`src/rtl/shift_register_operand_iter.sv`:
```
// ============================================================================
// Module  : shift_register_operand_iter
// Brief   : Bit-serial ARM register-form operand-2 shifter (LSL/LSR/ASR/ROR/RRX)
// Revision: 1.0 - initial release
// ============================================================================
`default_nettype none

module shift_register_operand_iter #(
    parameter int WIDTH = 32
) (
    input  logic             clk,
    input  logic             reset_n,
    input  logic             start,
    input  logic [11:0]      shifter_operand,
    input  logic [WIDTH-1:0] rm_value,
    input  logic [WIDTH-1:0] rs_value,
    input  logic             carryFlag,
    output logic             busy,
    output logic             done,
    output logic [WIDTH-1:0] Y,
    output logic             carry
);

    typedef enum logic [1:0] {
        IDLE  = 2'd0,
        SHIFT = 2'd1,
        DONE  = 2'd2
    } state_t;

    localparam logic [1:0] c_lsl = 2'b00;
    localparam logic [1:0] c_lsr = 2'b01;
    localparam logic [1:0] c_asr = 2'b10;

    state_t           state_q, state_d;
    logic [WIDTH-1:0] work_q, work_d;
    logic             wcarry_q, wcarry_d;
    logic [1:0]       type_q, type_d;
    logic             rrx_q, rrx_d;
    logic [5:0]       count_q, count_d;
    logic [WIDTH-1:0] y_q, y_d;
    logic             carry_q, carry_d;

    logic [5:0]       init_count;
    logic             init_carry;
    logic             init_rrx;
    logic [WIDTH-1:0] step_y;
    logic             step_c;

    // Decode of the request into a step count and starting carry
    always_comb begin
        logic [4:0] n_imm;
        logic [7:0] n_reg;
        n_imm      = shifter_operand[11:7];
        n_reg      = rs_value[7:0];
        init_count = 6'd0;
        init_carry = carryFlag;
        init_rrx   = 1'b0;
        if (!shifter_operand[4]) begin
            case (shifter_operand[6:5])
                c_lsl:   init_count = {1'b0, n_imm};
                c_lsr,
                c_asr:   init_count = (n_imm == 5'd0) ? 6'd32 : {1'b0, n_imm};
                default: begin
                    init_count = (n_imm == 5'd0) ? 6'd1 : {1'b0, n_imm};
                    init_rrx   = (n_imm == 5'd0);
                end
            endcase
        end else if (n_reg != 8'd0) begin
            case (shifter_operand[6:5])
                c_lsl,
                c_lsr:   init_count = (n_reg > 8'd33) ? 6'd33 : n_reg[5:0];
                c_asr:   init_count = (n_reg > 8'd32) ? 6'd32 : n_reg[5:0];
                default: begin
                    init_count = {1'b0, n_reg[4:0]};
                    // Rotation by a non-zero multiple of 32 leaves Rm intact but exposes bit 31
                    if (n_reg[4:0] == 5'd0) init_carry = rm_value[WIDTH-1];
                end
            endcase
        end
    end

    always_comb begin
        step_c = work_q[0];
        case (type_q)
            c_lsl: begin
                step_y = {work_q[WIDTH-2:0], 1'b0};
                step_c = work_q[WIDTH-1];
            end
            c_lsr:   step_y = {1'b0, work_q[WIDTH-1:1]};
            c_asr:   step_y = {work_q[WIDTH-1], work_q[WIDTH-1:1]};
            default: step_y = {(rrx_q ? wcarry_q : work_q[0]), work_q[WIDTH-1:1]};
        endcase
    end

    always_comb begin
        state_d  = state_q;
        work_d   = work_q;
        wcarry_d = wcarry_q;
        type_d   = type_q;
        rrx_d    = rrx_q;
        count_d  = count_q;
        y_d      = y_q;
        carry_d  = carry_q;
        case (state_q)
            IDLE: begin
                if (start) begin
                    work_d   = rm_value;
                    wcarry_d = init_carry;
                    type_d   = shifter_operand[6:5];
                    rrx_d    = init_rrx;
                    count_d  = init_count;
                    if (init_count == 6'd0) begin
                        y_d     = rm_value;
                        carry_d = init_carry;
                        state_d = DONE;
                    end else begin
                        state_d = SHIFT;
                    end
                end
            end
            SHIFT: begin
                work_d   = step_y;
                wcarry_d = step_c;
                count_d  = count_q - 6'd1;
                if (count_q == 6'd1) begin
                    y_d     = step_y;
                    carry_d = step_c;
                    state_d = DONE;
                end
            end
            default: state_d = IDLE;
        endcase
    end

    always_ff @(posedge clk or negedge reset_n) begin
        if (!reset_n) begin
            state_q  <= IDLE;
            work_q   <= '0;
            wcarry_q <= 1'b0;
            type_q   <= 2'b00;
            rrx_q    <= 1'b0;
            count_q  <= 6'd0;
            y_q      <= '0;
            carry_q  <= 1'b0;
        end else begin
            state_q  <= state_d;
            work_q   <= work_d;
            wcarry_q <= wcarry_d;
            type_q   <= type_d;
            rrx_q    <= rrx_d;
            count_q  <= count_d;
            y_q      <= y_d;
            carry_q  <= carry_d;
        end
    end

    assign busy  = (state_q == SHIFT) || (state_q == DONE);
    assign done  = (state_q == DONE);
    assign Y     = y_q;
    assign carry = carry_q;

endmodule

`default_nettype wire

```
`config.mk`:
```
export PLATFORM = ihp-sg13g2
export DESIGN_NAME = shift_register_operand_iter
export DESIGN_NICKNAME = d
export VERILOG_FILES = /design/src/rtl/shift_register_operand_iter.sv
export SDC_FILE = /design/constraint.sdc
export NUM_CORES = 1
export LEC_CHECK = 0
export BUFFER_PORTS_ARGS = -buffer_cell sg13g2_buf_2
export CAP_MARGIN = 20
export CORE_UTILIZATION = 49
export DETAILED_ROUTE_END_ITERATION = 10
export PLACE_DENSITY = 0.75
export SLEW_MARGIN = 10
export SYNTH_ARGS = -nofsm -noshare
export SYNTH_HDL_FRONTEND = slang
export SYNTH_SLANG_ARGS = --single-unit
```
`constraint.sdc`:
```
create_clock -name clk -period 1.3 [get_ports clk]
set_input_delay 0.13 -clock clk [delete_from_list [all_inputs] [get_ports clk]]
set_output_delay 0.13 -clock clk [all_outputs]
set_load 0.005 [all_outputs]
```
-- Word level (Yosys, flattened, before mapping)
Cells that the tools add are included.
- register bits: 77
- input port bits: 80
- output and inout bits: 35
- word-level logic and storage cells: 72
- add/subtract/negate cells: 1
- $lt $le $gt $ge: 2
- eq/ne operators: 10
- mux-type cells: 35
- reductions and logical operators: 16
- operators by type and width (operator ; count):
    two-way mux 32 bit ; 4
    case mux 32 bit (2 select lines) ; 2
    case mux 32 bit (3 select lines) ; 1
    two-way mux 6 bit ; 6
    case mux 6 bit (2 select lines) ; 3
    > comparator 8 x 6 -> 1 bit (second input constant) ; 2
    two-way mux 1 bit ; 12
    zero test 5 bit ; 2
    nonzero test 8 bit ; 1
    == test 2 x 1 -> 1 bit (second input constant) ; 3
    == test 2 bit (second input constant) ; 3
    == test 6 x 1 -> 1 bit (second input constant) ; 1
    zero test 2 bit ; 3
    zero test 6 bit ; 1
    two-way mux 2 bit ; 3
    inequality test 2 bit (second input constant) ; 3
    AND reduction 2 bit ; 3
    subtractor 6 x 1 -> 6 bit (second input constant) ; 1
    two-way mux 5 bit ; 1
    case mux 1 bit (2 select lines) ; 2
    case mux 2 bit (2 select lines) ; 1
    AND reduction 4 bit ; 1
    OR reduction 2 bit ; 2
    OR reduction 3 bit ; 1
    2 further kinds ; 2

-- Longest topological paths before layout
Gate-level depths: netlist (run 1).
- depth after elaboration: 9
- mapped depth: 9
- gate-level depth less buffers: 6

-- Worst setup path after synthesis (run 1)
Ideal clock, no wire load.
- path kind: input-to-reg
- from: input rs_value[6]
- to: register y_q[10] (netlist: Y[10])
- library setup time: 0.122 ns
- arrival: 1.136 ns
- required time: 1.178 ns
- setup slack: 0.042 ns
- stages on the path: 8
- buffers on the path: 2
- path through: nor4_2 -> a221oi_1 -> nand3b_1 -> a221oi_1 -> a21o_2 -> buf_8 -> buf_16 -> mux2_1
- longest elaborated chain between the ends: 8
- elaborated cells on any way between the ends: 11
- those cells by class: order compare: 2; eq/ne: 1; mux: 5; reduce/logical: 3
- ends and longest elaborated chain (element ; line ; text):
    start: declaration ; 16 ; input logic [WIDTH-1:0] rs_value,
    > comparator 8 x 6 -> 1 bit, on equally long branches ; 72, 71 ;
    two-way mux 6 bit, on equally long branches ; 72, 71 ;
    case mux 6 bit (2 select lines) ; 69 ; case (shifter_operand[6:5])
    two-way mux 6 bit (*) ; 68 ; end else if (n_reg != 8'd0) begin
    two-way mux 6 bit (*) ; 58 ; if (!shifter_operand[4]) begin
    zero test 6 bit (*) ; 112 ; if (init_count == 6'd0) begin
    inequality test 2 bit (no source line) (*) ; -- ;
    AND reduction 4 bit (no source line) (*) ; -- ;
    end signal: assignment ; 152 ; y_q <= y_d;
    end: declaration ; 40 ; logic [WIDTH-1:0] y_q, y_d;
Mark *: on every way between the ends. The rest lies on a longest branch, timed or not.
A chain may end at the register's enable or synchronous reset.

-- Worst setup path after layout (run 1)
- from: register count_q[4]
- to: register y_q[22] (netlist: Y[22])
- longest elaborated chain between the ends: 3
- ends and longest elaborated chain (element ; line ; text):
    start: declaration ; 39 ; logic [5:0] count_q, count_d;
    start signal: assignment ; 151 ; count_q <= count_d;
    == test 6 x 1 -> 1 bit ; 125 ; if (count_q == 6'd1) begin
    inequality test 2 bit (no source line) ; -- ;
    AND reduction 4 bit (no source line) ; -- ;
No other way between the ends.

==> results of run 1 <==
-- worst reg2reg max path, stage by stage (launching register included) --
cell	delay (ps)
dfrbpq_1	210
nor4_1	150
and2_1	150
and2_1	130
a21o_2	110
buf_8	100
buf_16	80
mux2_1	150
-- sequential cells by signal (all words and copies together), names as in the netlist --
signal / cells
state_q: 2
work_q: 32
count_q: 6
type_q: 2
Y: 32
carry: 1
wcarry_q: 1
rrx_q: 1
-- cell families after synthesis --
family / synth area share [%]
flops: 49.7
compound gates: 12.4
mux: 17.2
simple gates: 13.9
buf+inv: 6.29
xor+xnor: 0.383
-- cell type report --
type / instances / area [um^2] / share of cell area [%]
clock buffer: 17 / 392 / 4.30
sequential: 77 / 3770 / 41.4
timing repair buffer: 169 / 1550 / 17.0
inverter: 7 / 39.9 / 0.438
clock inverter: 3 / 16.3 / 0.179
multi-input combinational: 294 / 3340 / 36.6
-- through the flow --
step	setup slack (ps)	area, um^2	power (mW)
2_1_floorplan	42.4	7590	7.37
3_3_place_gp	-102	8660	8.26
3_5_place_dp	-149	8660	8.37
4_1_cts	26.7	9070	9.94
5_1_grt	3.60	9110	10.5
6_report	92.2	9110	9.89
-- layer usage --
layer	vias up	track usage, %	routed length (um)
Metal5	-	0	0
Metal4	0	0	248
Metal3	50	12.5	6330
Metal2	1454	18.9	7300
Metal1	1803	-	-
-- power groups by stage --
stage	clock [mW]	combinational (mW)	sequential, mW
floorplan	0	2.38	4.99
global placement	0	3.17	5.09
detailed placement	0	3.25	5.12
CTS	1.58	3.27	5.09
global route	1.67	3.65	5.18
finish	1.55	3.26	5.08
-- timing repair --
item,CTS,global route
hold buffers,0,2
hold endpoints to repair,0,2
endpoints found under the setup margin,1,1
gates resized for setup,1,2
-- cells in the final DEF (no fill, tap or decap), types with 3 or more instances in the layout --
master,count
nand2_1,45
mux2_1,71
a21oi_1,39
nor3_1,8
buf_8,21
buf_2,95
or4_1,3
nor2b_1,34
nor2_1,10
dfrbpq_1,76
nand2b_1,7
buf_1,64
o21ai_1,45
inv_1,9
a22oi_1,5
buf_4,3
a221oi_1,5
and2_1,6
-- path summary, 6_finish.rpt --
check / to / slack [ps] / cells past startpoint / startpoint
max in group asynchronous: work_q[8]$_DFFE_PN0P_ / 450 / 4 / reset_n
min in group asynchronous: Y[18]$_DFFE_PN0P_ / 390 / 2 / reset_n
worst min-delay path: rrx_q$_DFFE_PN0P_ / 40 / 4 / shifter_operand[7]
worst min register to register: count_q[2]$_DFFE_PN0P_ / 310 / 2 / count_q[2]$_DFFE_PN0P_
worst max register to register: Y[22]$_DFFE_PN0P_ / 90 / 7 / count_q[4]$_DFFE_PN0P_
worst max-delay path: Y[22]$_DFFE_PN0P_ / 90 / 7 / count_q[4]$_DFFE_PN0P_
==> flow_summary_export.csv, run 1 <==
group,metric,value,unit
clock_network,cts_root_buf,"buf_4",
synth,synth_top_area_share,49.7,%
setup_path,crit_slowest_cell,"dfrbpq_1",
run,cap_viol_max_count,0,
sta,relSlewSlack,90.3,%
setup_path,critical-path-max-stage-delay,210,ps
drt,avgViaCountPerCell,5.83,
clock_network,cts_buffers,17,
synth,yosysWarnings,1,
synth,synth.area.top_cells,"dfrbpq_1 (50%), mux2_1 (17%), o21ai_1 (5.4%)",
clock_network,cts_tree,"built",
pwr,leakage,426,nW
sta,period_needed,1210,ps
sta,finalSetupViolations,0,
pwr,power_density,1090,nW/um^2
setup_path,path_class,"reg -> reg",
setup_path,path_buf_inv,2,
synth,avgSynthCellArea,18.6,um^2
synth,synth_common_cells,"dfrbpq_1 (77), mux2_1 (71), nand2_1 (45), o21ai_1 (45), a21oi_1 (39)",
sta,setup_tns,0,ps
layout,area_growth,20.1,%
pwr,pwr-share-clk,15.7,%
worst_hold_path,min_path_type,"in -> reg",
pwr,combPwrFrac,33.0,%
placement,dp_cells,545,
sta,skew,3.92,ps
pwr,swShare,25.6,%
drt,num_vias,3307,
synth,synthFlopType,"dfrbpq_1",
setup_path,cp_cell_sequence,"nor4_1 > and2_1 > and2_1 > a21o_2 > buf_8 > buf_16 > mux2_1",
synth,ys_seq_area_share,49.7,%
global_routing,grt_use_total,7.66,%
drt,firstDrtPassIters,4,
drt,wirelength,13900,um
die,start_util,50.7,%
layout,fin_util,60.8,%
sta,finalMaxSlewViolations,0,
sta,drv_fanout,1,
synth,synth_nets,488,
drt,drcViolationCount,0,
setup_path,crit_path_end_kind,"register",
die,rows,32,
drt,wl_per_cell,24.5,um
layout,nets,646,
setup_path,path_max_fanout,8,
synth,syn-cell-area,7590,um^2
sta,worst_pin_slew,242,ps
setup_path,cp_top_family,"simple AND/OR/NAND/NOR gates",
layout,final-instance-count-excl-fill,567,
drt,antenna_left,0,
clock_network,clk_pin_slew,30,ps
sta,fmax,0.828,GHz
synth,synth.distinct_cells,34,
global_routing,grt_pass1_wl,22700,um
setup_path,worstPathArrival,1420,ps
setup_path,startpoint_type,"register",
drt,first_iter_violations,170,
layout,drive_gt1_share,22.8,%
synth,yosys.area.top_type,"dfrbpq_1",
global_routing,grt_max_degree,17,
sta,rsz0062_at_grt,"false",
pwr,intPower,7.36,mW
outcome,failed_checks,"max-fanout violations",
die,die_h,159,um
die,core-area,15000,um^2
synth,syn_inst,408,
die,taps,0,
placement,dp_hpwl,11100,um
die,die-width,159,um
die,ios,115,
pwr,pwr-share-seq,51.3,%
clock_network,h-tree-depth,4,
clock_network,clk_latency,330,ps
clock_network,cts_sinks,77,
sta,period_share,92.9,%
setup_path,worstPathRequired,1510,ps
synth,ys_seq_elements,77,
clock_network,post-cts-setup-buffers,0,
global_routing,antenna_found_initial,0,
outcome,status,"finished, violations left",
placement,numPortBuffers,86,
setup_path,path_common_cell,"and2_1",
pwr,switchingPower,2.53,mW
synth,yosysMostFrequentCell,"dfrbpq_1",
clock_network,cts_buffer_depth,2,
pwr,ir_worst_vdd,12000,uV
die,fp.dieArea,25400,um^2
placement,gp_congestion,0.559,
global_routing,grt_pass1_vias,3531,
layout,fillers,786,
layout,diodes,0,
sta,final-hold-violation-count,0,
global_routing,grt-ovfl-total,0,
sta,hold_ws,36.9,ps
Note: power is estimated with default switching activity, not from simulation.
==> run 2, diff against run 1 <==
--- a/config.mk
+++ b/config.mk
@@ -5,7 +5,7 @@
 export SDC_FILE = /design/constraint.sdc
 export NUM_CORES = 1
 export LEC_CHECK = 0
-export BUFFER_PORTS_ARGS = -buffer_cell sg13g2_buf_2
+export BUFFER_PORTS_ARGS = -buffer_cell sg13g2_buf_4
 export CAP_MARGIN = 20
 export CORE_UTILIZATION = 49
 export DETAILED_ROUTE_END_ITERATION = 10
==> run 2 against run 1 <==
- the run still ends with max-fanout violations unresolved
- sequential share of layout area shrank 2.2 points
- worst setup slack got worse by 14 ps
- design area rose by 5.5%
- critical endpoint is now Y[11]$_DFFE_PN0P_
==> flow_summary_export.csv, run 2 (synthesis results as in run 1) <==
group,metric,value,unit
outcome,status,"finished, violations left",
outcome,failed_checks,"max-fanout violations",
sta,worst_pin_slew,231,ps
setup_path,crit_slowest_cell,"dfrbpq_1",
global_routing,grt_use_total,7.75,%
setup_path,setup.worst_path.start,"count_q[4]$_DFFE_PN0P_",
clock_network,cts_sinks,77,
clock_network,h-tree-depth,4,
pwr,power_density,1060,nW/um^2
drt,antenna_left,0,
die,rows,32,
placement,gp_congestion,0.551,
drt,avgViaCountPerCell,5.85,
pwr,switchingPower,2.56,mW
global_routing,grt_max_degree,17,
drt,firstDrtPassIters,4,
sta,period_share,94.0,%
pwr,intPower,7.61,mW
setup_path,r2r-start,"count_q[4]$_DFFE_PN0P_",
die,die-width,159,um
pwr,leakage,411,nW
layout,diodes,0,
sta,finalSetupViolations,0,
sta,hold_ws,21.6,ps
sta,rsz0062_at_grt,"false",
die,start_util,50.7,%
sta,fmax,0.818,GHz
sta,drv_fanout,1,
clock_network,post-cts-setup-buffers,0,
placement,dp_cells,548,
drt,wl_per_cell,24.5,um
clock_network,cts_buffer_depth,2,
layout,drive_gt1_share,23.0,%
layout,nets,649,
setup_path,path_buf_inv,2,
sta,finalMaxSlewViolations,0,
clock_network,cts_buffers,17,
global_routing,antenna_found_initial,0,
die,core-area,15000,um^2
setup_path,path_max_fanout,8,
die,taps,0,
pwr,swShare,25.1,%
setup_path,cp_cell_sequence,"nor4_1 > and2_1 > and2_1 > a21o_2 > buf_8 > buf_8 > mux2_1",
die,ios,115,
die,fp.dieArea,25400,um^2
drt,drcViolationCount,0,
global_routing,grt-ovfl-total,0,
global_routing,busiest_layer,"Metal2",
clock_network,clk_latency,330,ps
pwr,combPwrFrac,34.8,%
layout,final-instance-count-excl-fill,570,
drt,wirelength,14000,um
drt,num_vias,3337,
layout,area_growth,26.6,%
setup_path,worstPathArrival,1440,ps
setup_path,critical-path-max-stage-delay,210,ps
setup_path,startpoint_type,"register",
pwr,pwr-share-clk,15.2,%
die,die_h,159,um
layout,fin_util,64.1,%
worst_hold_path,min_from,"shifter_operand[6]",
clock_network,cts_tree,"built",
global_routing,grt_pass1_wl,22800,um
global_routing,grt_use_metal3,12.0,%
pwr,ir_worst_vdd,20500,uV
clock_network,cts_root_buf,"buf_4",
sta,setup_tns,0,ps
sta,relSlewSlack,90.8,%
run,cap_viol_max_count,0,
placement,numPortBuffers,86,
pwr,pwr-share-seq,50.0,%
setup_path,path_class,"reg -> reg",
layout,layout_common_cells,"buf_4 (87), dfrbpq_1 (77), mux2_1 (71)",
setup_path,worstPathRequired,1520,ps
sta,final-hold-violation-count,0,
layout,final_common_cell,"buf_4",
worst_hold_path,min_path_type,"in -> reg",
setup_path,cp_top_family,"simple AND/OR/NAND/NOR gates",
global_routing,metal4_usage,0.338,%
global_routing,use_metal2,19.5,%
drt,first_iter_violations,171,
global_routing,grt_pass1_vias,3516,
clock_network,clk_pin_slew,30,ps
sta,skew,3.22,ps
sta,period_needed,1220,ps
pwr,total_power,10.2,mW
setup_path,crit_path_end_kind,"register",
placement,dp_hpwl,11100,um
-- run 2: cell types whose count changed in the layout (fill, tap and decap cells not counted), sizes merged --
cell and change:
buf +3
-- run 2: area by class of cell --
cell class	count	area (um^2)
Clock inverter	3	16.3
Sequential cell	77	3770
Clock buffer	17	392
Fill cell	737	5370
Multi-Input combinational cell	294	3340
Timing Repair Buffer	172	2050
Inverter	7	39.9
-- run 2: final timing paths --
| kind | cells past startpoint | slack, ps | endpoint |
|---|---|---|---|
| max | 7 | 80 | Y[11]$_DFFE_PN0P_ |
| min | 2 | 20 | type_q[1]$_DFFE_PN0P_ |
| max reg2reg | 7 | 80 | Y[11]$_DFFE_PN0P_ |
| min reg2reg | 2 | 310 | count_q[2]$_DFFE_PN0P_ |
| max in group asynchronous | 3 | 800 | Y[30]$_DFFE_PN0P_ |
| min in group asynchronous | 2 | 120 | Y[15]$_DFFE_PN0P_ |
-- run 2: per-stage QoR --
step           setup slack, ps  instance area, um^2
5_1_grt                   5.19                 9610
2_1_floorplan             42.4                 7590
3_3_place_gp              -102                 9160
3_5_place_dp              -178                 9160
6_report                  78.2                 9610
4_1_cts                   44.8                 9610
-- run 2: what timing repair did --
action,in CTS,in global routing
hold endpoints to repair,2,0
endpoints found under the setup margin,0,4
gates resized for setup,0,2
hold buffers,2,0
-- run 2: power groups by stage --
stage               Clock, mW  Combinational [mW]  Sequential (mW)
floorplan                   0                2.38             4.99
global placement            0                3.45             5.11
detailed placement          0                3.52             5.14
CTS                      1.58                3.57             5.10
global route             1.67                3.91             5.20
finish                   1.54                3.54             5.09
-- run 2: per-layer routing --
metal / wire length, um / vias to the layer above
Metal1: - / 1812
Metal2: 7550 / 1477
Metal3: 6110 / 48
Metal4: 318 / 0
Metal5: 0 / -
